--- src/rtl/contador_driver.sv ---
// Command-to-pin driver for a 4-bit dual-clock up/down counter: sequences CPU/CPD/PL/MR
// pulse waveforms, tracks the expected count and checks the counter's Q and TC outputs.
module contador_driver #(
    parameter int PULSE_LOW  = 2,
    parameter int PULSE_HIGH = 2,
    parameter int LOAD_W     = 2
) (
    input  logic       CLK,
    input  logic       MR,
    input  logic       cmd_valid,
    output logic       cmd_ready,
    input  logic [1:0] cmd_op,
    input  logic [3:0] cmd_data,
    output logic       done,
    output logic       CPU,
    output logic       CPD,
    output logic       PL,
    output logic       P0,
    output logic       P1,
    output logic       P2,
    output logic       P3,
    output logic       CNT_MR,
    input  logic       Q0,
    input  logic       Q1,
    input  logic       Q2,
    input  logic       Q3,
    input  logic       TCU,
    input  logic       TCD,
    output logic [3:0] q_exp,
    output logic       carry,
    output logic       err_q,
    output logic       err_tc
);

    localparam logic [1:0] OP_UP    = 2'b00;
    localparam logic [1:0] OP_DOWN  = 2'b01;
    localparam logic [1:0] OP_LOAD  = 2'b10;
    localparam logic [1:0] OP_CLEAR = 2'b11;

    localparam int MAX_LH  = (PULSE_LOW > PULSE_HIGH) ? PULSE_LOW : PULSE_HIGH;
    localparam int MAX_ALL = (MAX_LH > LOAD_W) ? MAX_LH : LOAD_W;
    localparam int CW      = (MAX_ALL > 1) ? $clog2(MAX_ALL) : 1;

    localparam logic [CW-1:0] LOW_LAST  = CW'(PULSE_LOW - 1);
    localparam logic [CW-1:0] HIGH_LAST = CW'(PULSE_HIGH - 1);
    localparam logic [CW-1:0] CTL_LAST  = CW'(LOAD_W - 1);

    typedef enum logic [2:0] {
        S_IDLE,
        S_LOW,
        S_HIGH,
        S_LOADP,
        S_CLRP,
        S_DONE
    } state_t;

    state_t          state;
    state_t          state_nxt;
    logic [CW-1:0]   phase;
    logic [4:0]      pulses_left;
    logic [1:0]      op_lat;
    logic [3:0]      data_lat;
    logic            armed;
    logic [3:0]      p_val;
    logic [3:0]      q_in;
    logic            accept;
    logic            low_last;
    logic            high_last;
    logic            ctl_last;

    // cmd_ready waits for the first edge after reset so a command never races MR release
    assign cmd_ready = (state == S_IDLE) && armed;
    assign accept    = cmd_valid && cmd_ready;
    assign q_in      = {Q3, Q2, Q1, Q0};
    assign low_last  = (state == S_LOW) && (phase == LOW_LAST);
    assign high_last = (state == S_HIGH) && (phase == HIGH_LAST);
    assign ctl_last  = ((state == S_LOADP) || (state == S_CLRP)) && (phase == CTL_LAST);

    // P0 carries the value MSB, P3 the LSB
    assign {P0, P1, P2, P3} = p_val;

    always_ff @(posedge CLK or posedge MR) begin
        if (MR) begin
            state <= S_IDLE;
        end else begin
            state <= state_nxt;
        end
    end

    always_comb begin
        state_nxt = state;
        done      = 1'b0;
        CPU       = 1'b1;
        CPD       = 1'b1;
        PL        = 1'b1;
        CNT_MR    = 1'b0;
        p_val     = 4'd0;
        case (state)
            S_IDLE: begin
                if (accept) begin
                    if (cmd_op == OP_LOAD) begin
                        state_nxt = S_LOADP;
                    end else if (cmd_op == OP_CLEAR) begin
                        state_nxt = S_CLRP;
                    end else begin
                        state_nxt = S_LOW;
                    end
                end
            end
            S_LOW: begin
                if (op_lat == OP_UP) begin
                    CPU = 1'b0;
                end else begin
                    CPD = 1'b0;
                end
                if (low_last) begin
                    state_nxt = S_HIGH;
                end
            end
            S_HIGH: begin
                if (high_last) begin
                    state_nxt = (pulses_left == 5'd1) ? S_DONE : S_LOW;
                end
            end
            S_LOADP: begin
                PL    = 1'b0;
                p_val = data_lat;
                if (ctl_last) begin
                    state_nxt = S_DONE;
                end
            end
            S_CLRP: begin
                CNT_MR = 1'b1;
                if (ctl_last) begin
                    state_nxt = S_DONE;
                end
            end
            S_DONE: begin
                done      = 1'b1;
                state_nxt = S_IDLE;
                if (op_lat == OP_LOAD) begin
                    p_val = data_lat;
                end
            end
            default: state_nxt = S_IDLE;
        endcase
    end

    always_ff @(posedge CLK or posedge MR) begin
        if (MR) begin
            phase       <= '0;
            pulses_left <= 5'd0;
            q_exp       <= 4'd0;
            carry       <= 1'b0;
            err_q       <= 1'b0;
            err_tc      <= 1'b0;
            armed       <= 1'b0;
        end else begin
            armed <= 1'b1;
            carry <= 1'b0;
            if ((state_nxt != state) || (state == S_IDLE)) begin
                phase <= '0;
            end else begin
                phase <= phase + 1'b1;
            end
            if (accept) begin
                pulses_left <= (cmd_data == 4'd0) ? 5'd16 : {1'b0, cmd_data};
            end else if (high_last) begin
                pulses_left <= pulses_left - 5'd1;
            end
            // Count edge: the counter sees the rising clock at the LOW->HIGH boundary
            if (low_last) begin
                if (op_lat == OP_UP) begin
                    q_exp <= q_exp + 4'd1;
                    carry <= (q_exp == 4'd15);
                    if (TCU != ~(q_exp == 4'd15)) begin
                        err_tc <= 1'b1;
                    end
                end else begin
                    q_exp <= q_exp - 4'd1;
                    carry <= (q_exp == 4'd0);
                    if (TCD != ~(q_exp == 4'd0)) begin
                        err_tc <= 1'b1;
                    end
                end
            end
            if (ctl_last) begin
                q_exp <= (state == S_LOADP) ? data_lat : 4'd0;
            end
            if (high_last || ((state == S_DONE) && op_lat[1])) begin
                if (q_in != q_exp) begin
                    err_q <= 1'b1;
                end
            end
        end
    end

    // Command fields are data only; they are meaningful only while a command runs
    always_ff @(posedge CLK) begin
        if (accept) begin
            op_lat   <= cmd_op;
            data_lat <= cmd_data;
        end
    end

endmodule

--- config.mk ---
export PLATFORM = ihp-sg13g2
export DESIGN_NAME = contador_driver
export DESIGN_NICKNAME = d
export VERILOG_FILES = /design/src/rtl/contador_driver.sv
export SDC_FILE = /design/constraint.sdc
export NUM_CORES = 1
export LEC_CHECK = 0
export ABC_AREA = 1
export BUFFER_PORTS_ARGS = -buffer_cell sg13g2_buf_2
export CAP_MARGIN = 20
export CORE_MARGIN = 24
export CORE_UTILIZATION = 45
export DETAILED_ROUTE_END_ITERATION = 16
export PLACE_DENSITY = 0.71
export SLEW_MARGIN = 25
export SYNTH_ARGS = -nofsm -noshare
export SYNTH_HDL_FRONTEND = slang
export SYNTH_SLANG_ARGS = --single-unit
export TNS_END_PERCENT = 5
--- constraint.sdc ---
create_clock -name CLK -period 1.1 [get_ports CLK]
set_input_delay 0.22 -clock CLK [delete_from_list [all_inputs] [get_ports CLK]]
set_output_delay 0.22 -clock CLK [all_outputs]
set_load 0.1 [all_outputs]
# [Word-level counts from Yosys, hierarchy flattened]
# Index checks and enable logic that the tools add are counted.
[word_totals] ram_bits=0 word_cells=80 input_bits=15 rom_bits=0 memories=0 output_inout_bits=17 latch_bits=0 reg_bits=23
[classes] n_mux=30 addsub=4 order_cmp=0 reduce_logical=19 shift=0 n_bitwise=2 mul=0 n_eq_ne=15 div=0
[op_table] cell="$mux 3" n=7
[op_table] cell="$mux 4" n=5
[op_table] cell="$mux 5" n=3
[op_table] cell="$mux 1" n=13
[op_table] cell="$pmux 3 s4" n=1
[op_table] cell="$logic_not 4->1" n=2
[op_table] cell="$pmux 4 s2" n=1
[op_table] cell="$eq 2x2->1 const B" n=3
[op_table] cell="$eq 3x2->1 const B" n=2
[op_table] cell="$eq 3x3->1 const B" n=2
[op_table] cell="$logic_and 1x1->1" n=6
[op_table] cell="$reduce_bool 2->1" n=3
[op_table] cell="$eq 5x1->1 const B" n=1
[op_table] cell="$sub 5x1->5 const B" n=1
[op_table] cell="$add 4x1->4 const B" n=1
[op_table] cell="$eq 4x4->1 const B" n=1
[op_table] cell="$ne 4x4->1" n=1
[op_table] cell="$sub 4x1->4 const B" n=1
[op_table] cell="$eq 3x1->1 const B" n=1
[op_table] cell="$logic_not 3->1" n=1
[op_table] cell="$logic_or 1x1->1" n=3
[op_table] cell="$ne 3x3->1" n=1
[op_table] cell="$reduce_and 3->1" n=1
[op_table] cell="$logic_not 2->1" n=1
[op_table] cell="other kinds (6)" n=8

# [Longest topological paths before layout]
# Gate-level depths: netlist of run 1.
[logic_depth] word_depth=8 depth_mapped=10 depth_no_buf=10

# [Worst setup path before layout of run 1]
# No wires, ideal clock.
[synth_timing] path_kind="register to output" startpoint="reg state[0]" endpoint="out P0" stages_incl_launch_ff=5 path_buffers=0 t_arrival_ns=2.108 setup_slack_ns=-1.228 required_ns=0.880 cell_sequence="dfrbpq_1 inv_8 nor3_1 nand4_1 o21ai_1"
[synth_via] elab_chain_len=2 elab_cells_between_ends=3 cone_classes="eq/ne (2); mux (1)"
[synth_lines] element="from (decl)" line_no="57" source="state_t state;"
[synth_lines] element="from (signal assigned)" line_no="86" source="state <= state_nxt;"
[synth_lines] element="$eq 3x3->1 or $eq 3x2->1 (tied branches)" line_no="98" source="case (state)"
[synth_lines] element="$pmux 4 s2 *" line_no="98"
[synth_lines] element="to (decl)" line_no="18" source="output logic P0,"
# Every way passes the cells marked *; elsewhere a longest branch is shown, timed or not.

# [Final worst setup path of run 1]
[layout_timing] startpoint="reg state[2]" endpoint="out P2"
[layout_via] elab_chain_len=2 elab_cells_between_ends=3 cone_classes="eq/ne (2); mux (1)"
[layout_lines] element="$eq 3x3->1 or $eq 3x2->1 (tied branches)" line_no="98"
[layout_lines] element="$pmux 4 s2 *" line_no="98"
[layout_lines] element="to (decl)" line_no="20" source="output logic P2,"
# Marked as above.

==> results of run 1 <==
==> Yosys cell counts, types with 3 or more instances <==
master	instances
a21o_1	4
a21oi_1	9
dfrbpq_1	23
inv_1	31
inv_4	3
nand2_1	25
nand2_2	4
nand2b_1	4
nand3_1	15
nand4_1	6
nor2_1	15
nor2_2	4
nor3_1	7
o21ai_1	20
xnor2_1	7
==> repair_timing <==
item | CTS | global route
pin swaps | 9 | 3
setup buffers | 8 | 0
endpoints found under the setup margin | 11 | 30
gates resized for setup | 11 | 15
==> logic make-up after synthesis <==
group	count (synthesis)
DFF	23
buffers and inverters	36
and+or+nand+nor	85
other	1
xor gates and xnor gates	7
AOI/OAI and AO/OA	36
==> area by class of cell <==
| cell class | instances | area, um^2 | area share |
|---|---|---|---|
| Clock buffer | 7 | 87.1 | 0.0253 |
| Clock inverter | 1 | 5.44 | 0.00158 |
| Inverter | 35 | 225 | 0.0653 |
| Sequential cell | 23 | 1130 | 0.329 |
| Tie cell | 7 | 50.8 | 0.0148 |
| Multi-Input combinational cell | 128 | 1220 | 0.354 |
| Timing Repair Buffer | 57 | 726 | 0.211 |
==> metrics by stage <==
stage	cell area (um^2)	hold slack [ns]	setup slack (ns)	power, mW
floorplan	2620	0.268	-0.646	3.49
global placement	3170	0.272	0.0201	4.10
detailed placement	3170	0.277	0.0151	4.12
CTS	3380	0.194	-0.168	4.61
global route	3440	0.196	-0.251	4.95
finish	3440	0.201	-0.188	4.67
==> power by group <==
part,switching [mW],internal (mW)
combinational,1.57,0.839
clock,0.199,0.191
sequential,0.230,1.64
==> sequential cells by signal, summed over array words and instances (netlist names) <==
| name | flops |
|---|---|
| pulses_left | 5 |
| data_lat | 4 |
| q_exp | 4 |
| state | 3 |
| op_lat | 2 |
| armed | 1 |
| carry | 1 |
| err_q | 1 |
| err_tc | 1 |
| phase | 1 |
==> worst max-delay path, delay by kind of cell, from the launching register on <==
| family | cells | cell delay (ns) |
|---|---|---|
| AOI/OAI and AO/OA | 1 | 0.23 |
| buffers and inverters | 2 | 0.23 |
| DFF | 1 | 0.21 |
| and+or+nand+nor | 2 | 0.20 |
==> per-layer routing <==
layer   global-route usage  vias to the layer above  wire (um)
Metal1                   -                      769          -
Metal2               0.131                      617       2890
Metal3              0.0762                       41       2320
Metal4             0.00120                        0        228
Metal5                   0                        -          0
==> path summary, 6_finish.rpt <==
kind,startpoint,endpoint
worst min register to register,err_q,err_q
worst max register to register,state[2],q_exp[0]
worst max-delay path,state[2],P2
min in group asynchronous,MR,state[1]
max in group asynchronous,MR,q_exp[1]
worst min-delay path,cmd_data[1],data_lat[1]
==> reports/qor.yml, run 1 <==
status: "finished with violations"
failed_checks: "setup timing"
route.detailed.drc: 0
dr.pass1.iters: 4
synth-seq-area-share: 0.439
h-tree-depth: 2
worst_slew_pin_slew_ns: 0.236
yosysTopAreaCellShare: 0.439
p_leak_nw: 147
viasPerCell: 5.53
antenna_cells: 0
tns_ns: -0.860
postRouteAntennaNets: 0
syn_area_per_cell_um2: 13.6
clkSlewWorstSetupHoldPaths_ns: 0.05
yosys_warnings: 1
hold_depth: 3
worstPathArrival_ns: 1.07
setup-violations-final: 9
holdBufCountCts: 0
crit_path_top_delay_cell: "o21ai_1"
final_core_util: 0.636
grt_max_degree: 9
drv_cap: 0
clock_skew_ns: 0.00249
die_w_um: 124
period_share: 1.17
final_layout_size_suffix_gt1_frac: 0.264
worstSkewPairLatency_ns: 0.20
cts_buffers: 5
crit_required_ns: 0.88
portBuffers: 31
synth_cell_types: 23
clock.fmax_ghz: 0.776
fin_ws_ns: -0.188
dieArea_um2: 15300
clockRootBuffer: "buf_4"
critical_path.cell_chain: "buf_2 -> nor2_2 -> nand2_2 -> o21ai_1 -> buf_16"
place_hpwl_um: 4270
synthSimpleGateAreaFrac: 0.287
layout.nets: 272
initial_core_util: 0.474
grt.total_usage: 0.0504
fin_cells: 258
syn-cell-area_um2: 2570
ff2ff_setup_slack_ns: 0
drv_slew: 0
slew_headroom: 0.906
syn-instance-count: 188
hold_viol_final: 0
synthToLayoutAreaGrowth_pct: 34.2
critPathKind: "reg2out"
reg2reg_depth: 11
gp_congestion: 0.509
grt_pass1_wl_um: 8730
clkSinkCount: 23
cts.path.max_buffers: 2
crit_fanout: 6
synth_top_cell_by_area: "dfrbpq_1"
fp-row-count: 19
vias: 1427
synth_compound_area_frac: 0.136
synth.area.mux_share: 0
nWellTaps: 0
cts_tree: "done"
hp-class: "in2reg"
final_common_cell: "inv_1"
placed_cells: 242
drv_fanout: 0
powerDensity_nw_per_um2: 1360
synthFlopType: "dfrbpq_1"
synth_area_leaders: "dfrbpq_1 (44%), nand2_1 (7.1%), o21ai_1 (7.1%)"
dieHeight_um: 124
drt_iter0_drc: 115
fill_cells: 289
final_cell_mix: "inv_1 (29), buf_2 (27), nand2_1 (23)"
synth_comb_area_leader: "simple AND/OR/NAND/NOR gates"
rsz0062_at_grt: "yes"
cpPeakStageDelay_ns: 0.23
coreArea_um2: 5410
first_global_vias: 1428
synth_xor_area_frac: 0.0396
timing.final.crit_period_ns: 1.29
endpoint_kind: "primary output"
finalWirelength_um: 5450
irDropWorstVdd_mv: 16.8
critPathLaunchType: "flop"
wl_per_cell_um: 21.1
ys_ff_latch: 23
antenna_found_initial: 0
io_pins: 32
overflow: 0
No activity file was read; power rests on OpenSTA's default activity.
==> run 2, diff against run 1 <==
CORE_UTILIZATION = 50   (was 45)
PLACE_DENSITY = 0.77   (was 0.71)
==> run 2 against run 1 <==
Against the previous run:
- the flow still finishes with violations (setup timing)
- clock skew is 0.0013 ns higher
- setup slack worse by 0.010 ns
- critical endpoint unchanged
- worst hold slack hardly changed
- register-to-register slack worse by 0.08 ns
- utilization is 7.8 points higher
- final cell count is 1.6% higher
==> reports/qor.yml, run 2 (synthesized netlist as in run 1, its figures left out) <==
clock.fmax_ghz: 0.770  # was 0.776 GHz
io_pins: 32  # unchanged
hp-class: "in2reg"  # unchanged
final_core_util: 0.715  # was 0.636
layout.nets: 278  # was 272
antenna_cells: 0  # unchanged
first_global_vias: 1423  # was 1,428
route.detailed.drc: 0  # unchanged
finalWirelength_um: 5590  # was 5450 um
final_layout_size_suffix_gt1_frac: 0.271  # was 0.264
critPathKind: "reg2out"  # unchanged
irDropWorstVdd_mv: 17.9  # was 16.8 mV
largest_register_ffs: 5  # unchanged
grt.total_usage: 0.0547  # was 0.0504
nWellTaps: 0  # unchanged
clockRootBuffer: "buf_4"  # unchanged
worstSkewPairLatency_ns: 0.19  # was 0.20 ns
status: "finished with violations"  # unchanged
clkSinkCount: 23  # unchanged
fin_ws_ns: -0.199  # was -0.188 ns
crit_path_top_delay_cell: "dfrbpq_2"  # was o21ai_1
drv_cap: 0  # unchanged
hold_depth: 3  # unchanged
powerDensity_nw_per_um2: 1350  # was 1360 nW/um^2
clkSlewWorstSetupHoldPaths_ns: 0.05  # about the same
crit_required_ns: 0.88  # about the same
worst_slew_pin_slew_ns: 0.291  # was 0.236 ns
reg_top3: "pulses_left (5), data_lat (4), q_exp (4)"  # unchanged
vias: 1431  # was 1,427
setup-violations-final: 18  # was 9
antenna_found_initial: 0  # unchanged
cts_buffers: 5  # unchanged
grt_pass1_wl_um: 8580  # was 8730 um
slew_headroom: 0.884  # was 0.906
drv_fanout: 0  # unchanged
portBuffers: 31  # unchanged
final_cell_mix: "inv_1 (29), buf_2 (27), nand2_1 (22)"  # was inv_1 (29), buf_2 (27), nand2_1 (23)
dieArea_um2: 14300  # was 15,300 um^2
viasPerCell: 5.46  # was 5.53
period_share: 1.18  # was 1.17
cts_tree: "done"  # unchanged
p_leak_nw: 115  # was 147 nW
synthToLayoutAreaGrowth_pct: 35.6  # was 34.2%
wl_per_cell_um: 21.3  # was 21.1 um
reg2reg_depth: 12  # was 11
drv_slew: 0  # unchanged
fp-row-count: 18  # was 19
cts.path.max_buffers: 2  # unchanged
top_register: "pulses_left"  # unchanged
rsz0062_at_grt: "yes"  # unchanged
failed_checks: "setup timing"  # unchanged
coreArea_um2: 4870  # was 5410 um^2
grt_max_degree: 9  # unchanged
postRouteAntennaNets: 0  # unchanged
clock_skew_ns: 0.00381  # was 0.00249 ns
worstPathArrival_ns: 1.08  # was 1.07 ns
holdBufCountCts: 0  # unchanged
fin_cells: 262  # was 258
placed_cells: 243  # was 242
h-tree-depth: 2  # unchanged
gp_congestion: 0.498  # was 0.509
place_hpwl_um: 4270  # about the same
critPathLaunchType: "flop"  # unchanged
dieHeight_um: 120  # was 124 um
initial_core_util: 0.527  # was 0.474
final_common_cell: "inv_1"  # unchanged
timing.final.crit_period_ns: 1.30  # was 1.29 ns
overflow: 0  # unchanged
dr.pass1.iters: 4  # unchanged
drt_iter0_drc: 103  # was 115
cpPeakStageDelay_ns: 0.23  # about the same
crit_fanout: 4  # was 6
hold_viol_final: 0  # unchanged
endpoint_kind: "primary output"  # unchanged
critical_path.cell_chain: "inv_4 -> nor2_2 -> nand2_2 -> buf_4 -> o21ai_1 -> buf_16"  # was buf_2 -> nor2_2 -> nand2_2 -> o21ai_1 -> buf_16
tns_ns: -1.49  # was -0.860 ns
die_w_um: 120  # was 124 um
run 2: changes by cell type in the layout (fill, tap and decap cells not counted), sizes merged:
cell and delta:
buf +4
run 2: what timing repair did:
item,4_1_cts,5_1_grt
setup buffers,5,8
resized for setup,12,15
endpoints found under the setup margin,10,27
hold endpoints to repair,0,0
pin swaps,8,7
run 2: report_power, final:
part	switching, mW	internal (mW)	total, mW
Clock	0.184	0.170	0.354
Combinational	1.62	0.876	2.50
Sequential	0.219	1.64	1.86
Total	2.02	2.69	4.71
run 2: metal layers:
metal	up-vias	track usage	routed length (um)
Metal1	776	-	-
Metal2	615	0.138	2900
Metal3	40	0.0856	2450
Metal4	0	0.00133	242
Metal5	-	0	0
run 2: through the flow:
step | power [mW] | setup slack, ns | instance area [um^2] | hold slack (ns)
after floorplan | 3.49 | -0.646 | 2620 | 0.268
after global placement | 4.13 | 0.0279 | 3180 | 0.272
after detailed placement | 4.15 | -0.0107 | 3180 | 0.275
after CTS | 4.59 | -0.196 | 3350 | 0.194
after global routing | 4.99 | -0.271 | 3480 | 0.207
final | 4.71 | -0.199 | 3480 | 0.201
run 2: final timing paths:
path                            from        endpoint  slack [ns]
setup reg to reg            state[1]        q_exp[3]       -0.08
min in group asynchronous         MR           phase        0.25
max in group asynchronous         MR  pulses_left[0]        0.54
hold reg to reg               err_tc          err_tc        0.28
setup / recovery            state[1]              P2       -0.20
hold / removal             cmd_op[1]       op_lat[1]        0.20
run 2: worst max-delay path, delay by kind of cell, from the launching register on:
kind / cells / cell delay (ns)
AOI/OAI and AO/OA: 1 / 0.19
and+or+nand+nor: 2 / 0.18
buffers and inverters: 3 / 0.29
DFF: 1 / 0.23
run 2: cell type report:
| cell class | count | area [um^2] |
|---|---|---|
| Clock buffer | 5 | 72.6 |
| Clock inverter | 1 | 5.44 |
| Fill cell | 225 | 1390 |
| Inverter | 35 | 225 |
| Multi-Input combinational cell | 128 | 1220 |
| Sequential cell | 23 | 1130 |
| Tie cell | 7 | 50.8 |
| Timing Repair Buffer | 63 | 775 |
==> run 3, diff against run 2 <==
--- a/config.mk
+++ b/config.mk
@@ -18,2 +18,2 @@
 export SYNTH_SLANG_ARGS = --single-unit
-export TNS_END_PERCENT = 5
+export TNS_END_PERCENT = 50
--- a/constraint.sdc
+++ b/constraint.sdc
@@ -3,2 +3,2 @@
 set_output_delay 0.22 -clock CLK [all_outputs]
-set_load 0.1 [all_outputs]
+set_load 0.02 [all_outputs]
==> run 3 against run 2 <==
Against the previous run:
- the flow still finishes with violations (setup timing)
- largest power group is now registers
- sequential share of layout area up 2.5 points
- clock power grew 1%
- clock skew grew 0.0029 ns
- critical endpoint is now P1
- register-to-register slack better by 0.04 ns
- final cell count fell by 1.5%
- utilization down 5.1 points
- critical path depth down 1
- combinational power down 33%
- power decreased by 17%
==> reports/qor.yml, run 3 (synthesized netlist as in run 1, its figures left out) <==
clockRootBuffer: "buf_4"  # unchanged
gp_congestion: 0.501  # was 0.498
fin_ws_ns: -0.108  # was -0.199 ns
fp-row-count: 18  # unchanged
dieArea_um2: 14300  # unchanged
final_area_um2: 3230  # was 3480 um^2
finalWirelength_um: 5550  # was 5590 um
crit_path_top_delay_cell: "dfrbpq_2"  # unchanged
portBuffers: 31  # unchanged
first_global_vias: 1406  # was 1,423
wl_per_cell_um: 21.5  # was 21.3 um
reg2reg_depth: 10  # was 12
top_register: "pulses_left"  # unchanged
hp-class: "in2reg"  # unchanged
worstSkewPairLatency_ns: 0.19  # about the same
fin_cells: 258  # was 262
place_hpwl_um: 4180  # was 4270 um
vias: 1461  # was 1,431
final_layout_size_suffix_gt1_frac: 0.252  # was 0.271
finalPower_mw: 3.89  # was 4.71 mW
fill_cells: 268  # was 225
crit_end: "P1"  # was P2
wl_metal3_um: 2500  # was 2450 um
drv_cap: 0  # unchanged
reg_top3: "pulses_left (5), data_lat (4), q_exp (4)"  # unchanged
p_leak_nw: 118  # was 115 nW
clkSlewWorstSetupHoldPaths_ns: 0.05  # about the same
hold_viol_final: 0  # unchanged
critical_path.cell_chain: "inv_8 -> nor3_2 -> nand4_1 -> o21ai_1 -> buf_2"  # was inv_4 -> nor2_2 -> nand2_2 -> buf_4 -> o21ai_1 -> buf_16
clkSinkCount: 23  # unchanged
clock.fmax_ghz: 0.828  # was 0.770 GHz
rsz0062_at_grt: "yes"  # unchanged
cts_tree: "done"  # unchanged
layout.nets: 274  # was 278
setup-violations-final: 10  # was 18
cts_buffers: 5  # unchanged
worstPathArrival_ns: 0.99  # was 1.08 ns
dr.pass1.iters: 4  # unchanged
cp_num_cells: 5  # was 6
tns_ns: -0.603  # was -1.49 ns
metal2Wirelength_um: 2880  # was 2900 um
critPathLaunchType: "flop"  # unchanged
timing.rr.start: "state[0]"  # was state[1]
holdBufCountCts: 0  # unchanged
cpPeakStageDelay_ns: 0.23  # about the same
powerDensity_nw_per_um2: 1210  # was 1350 nW/um^2
multiInputGateArea_um2: 1210  # was 1220 um^2
slew_headroom: 0.916  # was 0.884
final_cell_mix: "buf_2 (37), inv_1 (32), nand2_1 (23)"  # was inv_1 (29), buf_2 (27), nand2_1 (22)
dieHeight_um: 120  # unchanged
worst_slew_pin_slew_ns: 0.211  # was 0.291 ns
cp_num_buf_inv: 2  # was 3
synthToLayoutAreaGrowth_pct: 25.8  # was 35.6%
overflow: 0  # unchanged
r2r-end: "phase"  # was q_exp[3]
postRouteAntennaNets: 0  # unchanged
antenna_cells: 0  # unchanged
placed_cells: 240  # was 243
grt_pass1_wl_um: 8240  # was 8580 um
seq_area_um2: 1130  # unchanged
metal4WireLength_um: 170  # was 242 um
nWellTaps: 0  # unchanged
endpoint_kind: "primary output"  # unchanged
drv_slew: 0  # unchanged
critPathKind: "reg2out"  # unchanged
antenna_found_initial: 0  # unchanged
crit_required_ns: 0.88  # about the same
status: "finished with violations"  # unchanged
cpLargestDelayFamily: "simple AND/OR/NAND/NOR gates"  # was buffers and inverters
drt_iter0_drc: 114  # was 103
ff2ff_setup_slack_ns: -0.04  # was -0.08 ns
die_w_um: 120  # unchanged
largest_register_ffs: 5  # unchanged
final_common_cell: "buf_2"  # was inv_1
clock_skew_ns: 0.00671  # was 0.00381 ns
route.detailed.drc: 0  # unchanged
grt_max_degree: 9  # unchanged
failed_checks: "setup timing"  # unchanged
viasPerCell: 5.66  # was 5.46
initial_core_util: 0.527  # unchanged
h-tree-depth: 2  # unchanged
period_share: 1.10  # was 1.18
timing.final.crit_period_ns: 1.21  # was 1.30 ns
coreArea_um2: 4870  # unchanged
irDropWorstVdd_mv: 14.6  # was 17.9 mV
crit_fanout: 5  # was 4
grt.total_usage: 0.0519  # was 0.0547
placed_cell_area_um2: 3000  # was 3180 um^2
startpoint: "state[0]"  # was state[1]
drv_fanout: 0  # unchanged
cts.path.max_buffers: 2  # unchanged
io_pins: 32  # unchanged
==> run 3: layer usage <==
metal | part of all wire | global-route usage | vias to the layer above
Metal1 | - | - | 767
Metal2 | 0.52 | 0.122 | 653
Metal3 | 0.45 | 0.0887 | 41
Metal4 | 0.031 | 0 | 0
Metal5 | 0 | 0 | -
==> run 3: where the power goes <==
| group | switching, mW | internal (mW) |
|---|---|---|
| logic | 0.990 | 0.684 |
| registers | 0.224 | 1.64 |
| clock network | 0.187 | 0.171 |
| total | 1.40 | 2.49 |
==> run 3: area by class of cell <==
type	count	area share
clock inverter	1	0.00169
tie	7	0.0157
multi-input combinational	128	0.375
clock buffer	5	0.0225
inverter	35	0.0680
sequential	23	0.351
timing repair buffer	59	0.166
==> run 3: how the worst min path moves through the flow <==
stage / slack, ns / endpoint / cells after the start / start
floorplan: 0.27 / pulses_left[2] / 2 / pulses_left[2]
global placement: 0.27 / err_q / 1 / err_q
detailed placement: 0.28 / err_q / 1 / err_q
CTS: 0.21 / op_lat[1] / 3 / cmd_op[1]
global route: 0.19 / pulses_left[0] / 3 / cmd_data[0]
finish: 0.20 / pulses_left[0] / 3 / cmd_data[0]
==> run 3: worst min-delay path: cells and delay by family <==
kind,cells,cell delay (ns)
buf+inv,1,0.06
simple gates,2,0.08
==> run 3: metrics by stage <==
| stage | utilization | setup slack, ns | hold slack [ns] |
|---|---|---|---|
| 2_1_floorplan | - | 0.00814 | 0.268 |
| 3_3_place_gp | 0.617 | 0.0453 | 0.272 |
| 3_5_place_dp | 0.617 | 0.0465 | 0.280 |
| 4_1_cts | 0.639 | -0.0951 | 0.209 |
| 5_1_grt | 0.663 | -0.192 | 0.193 |
| 6_report | 0.663 | -0.108 | 0.202 |
==> run 3: what timing repair did <==
action / in CTS / in global routing
gates resized for setup: 5 / 11
pin swaps: 3 / 5
gates cloned: 0 / 0
setup endpoints to repair: 7 / 23
setup buffers: 3 / 9
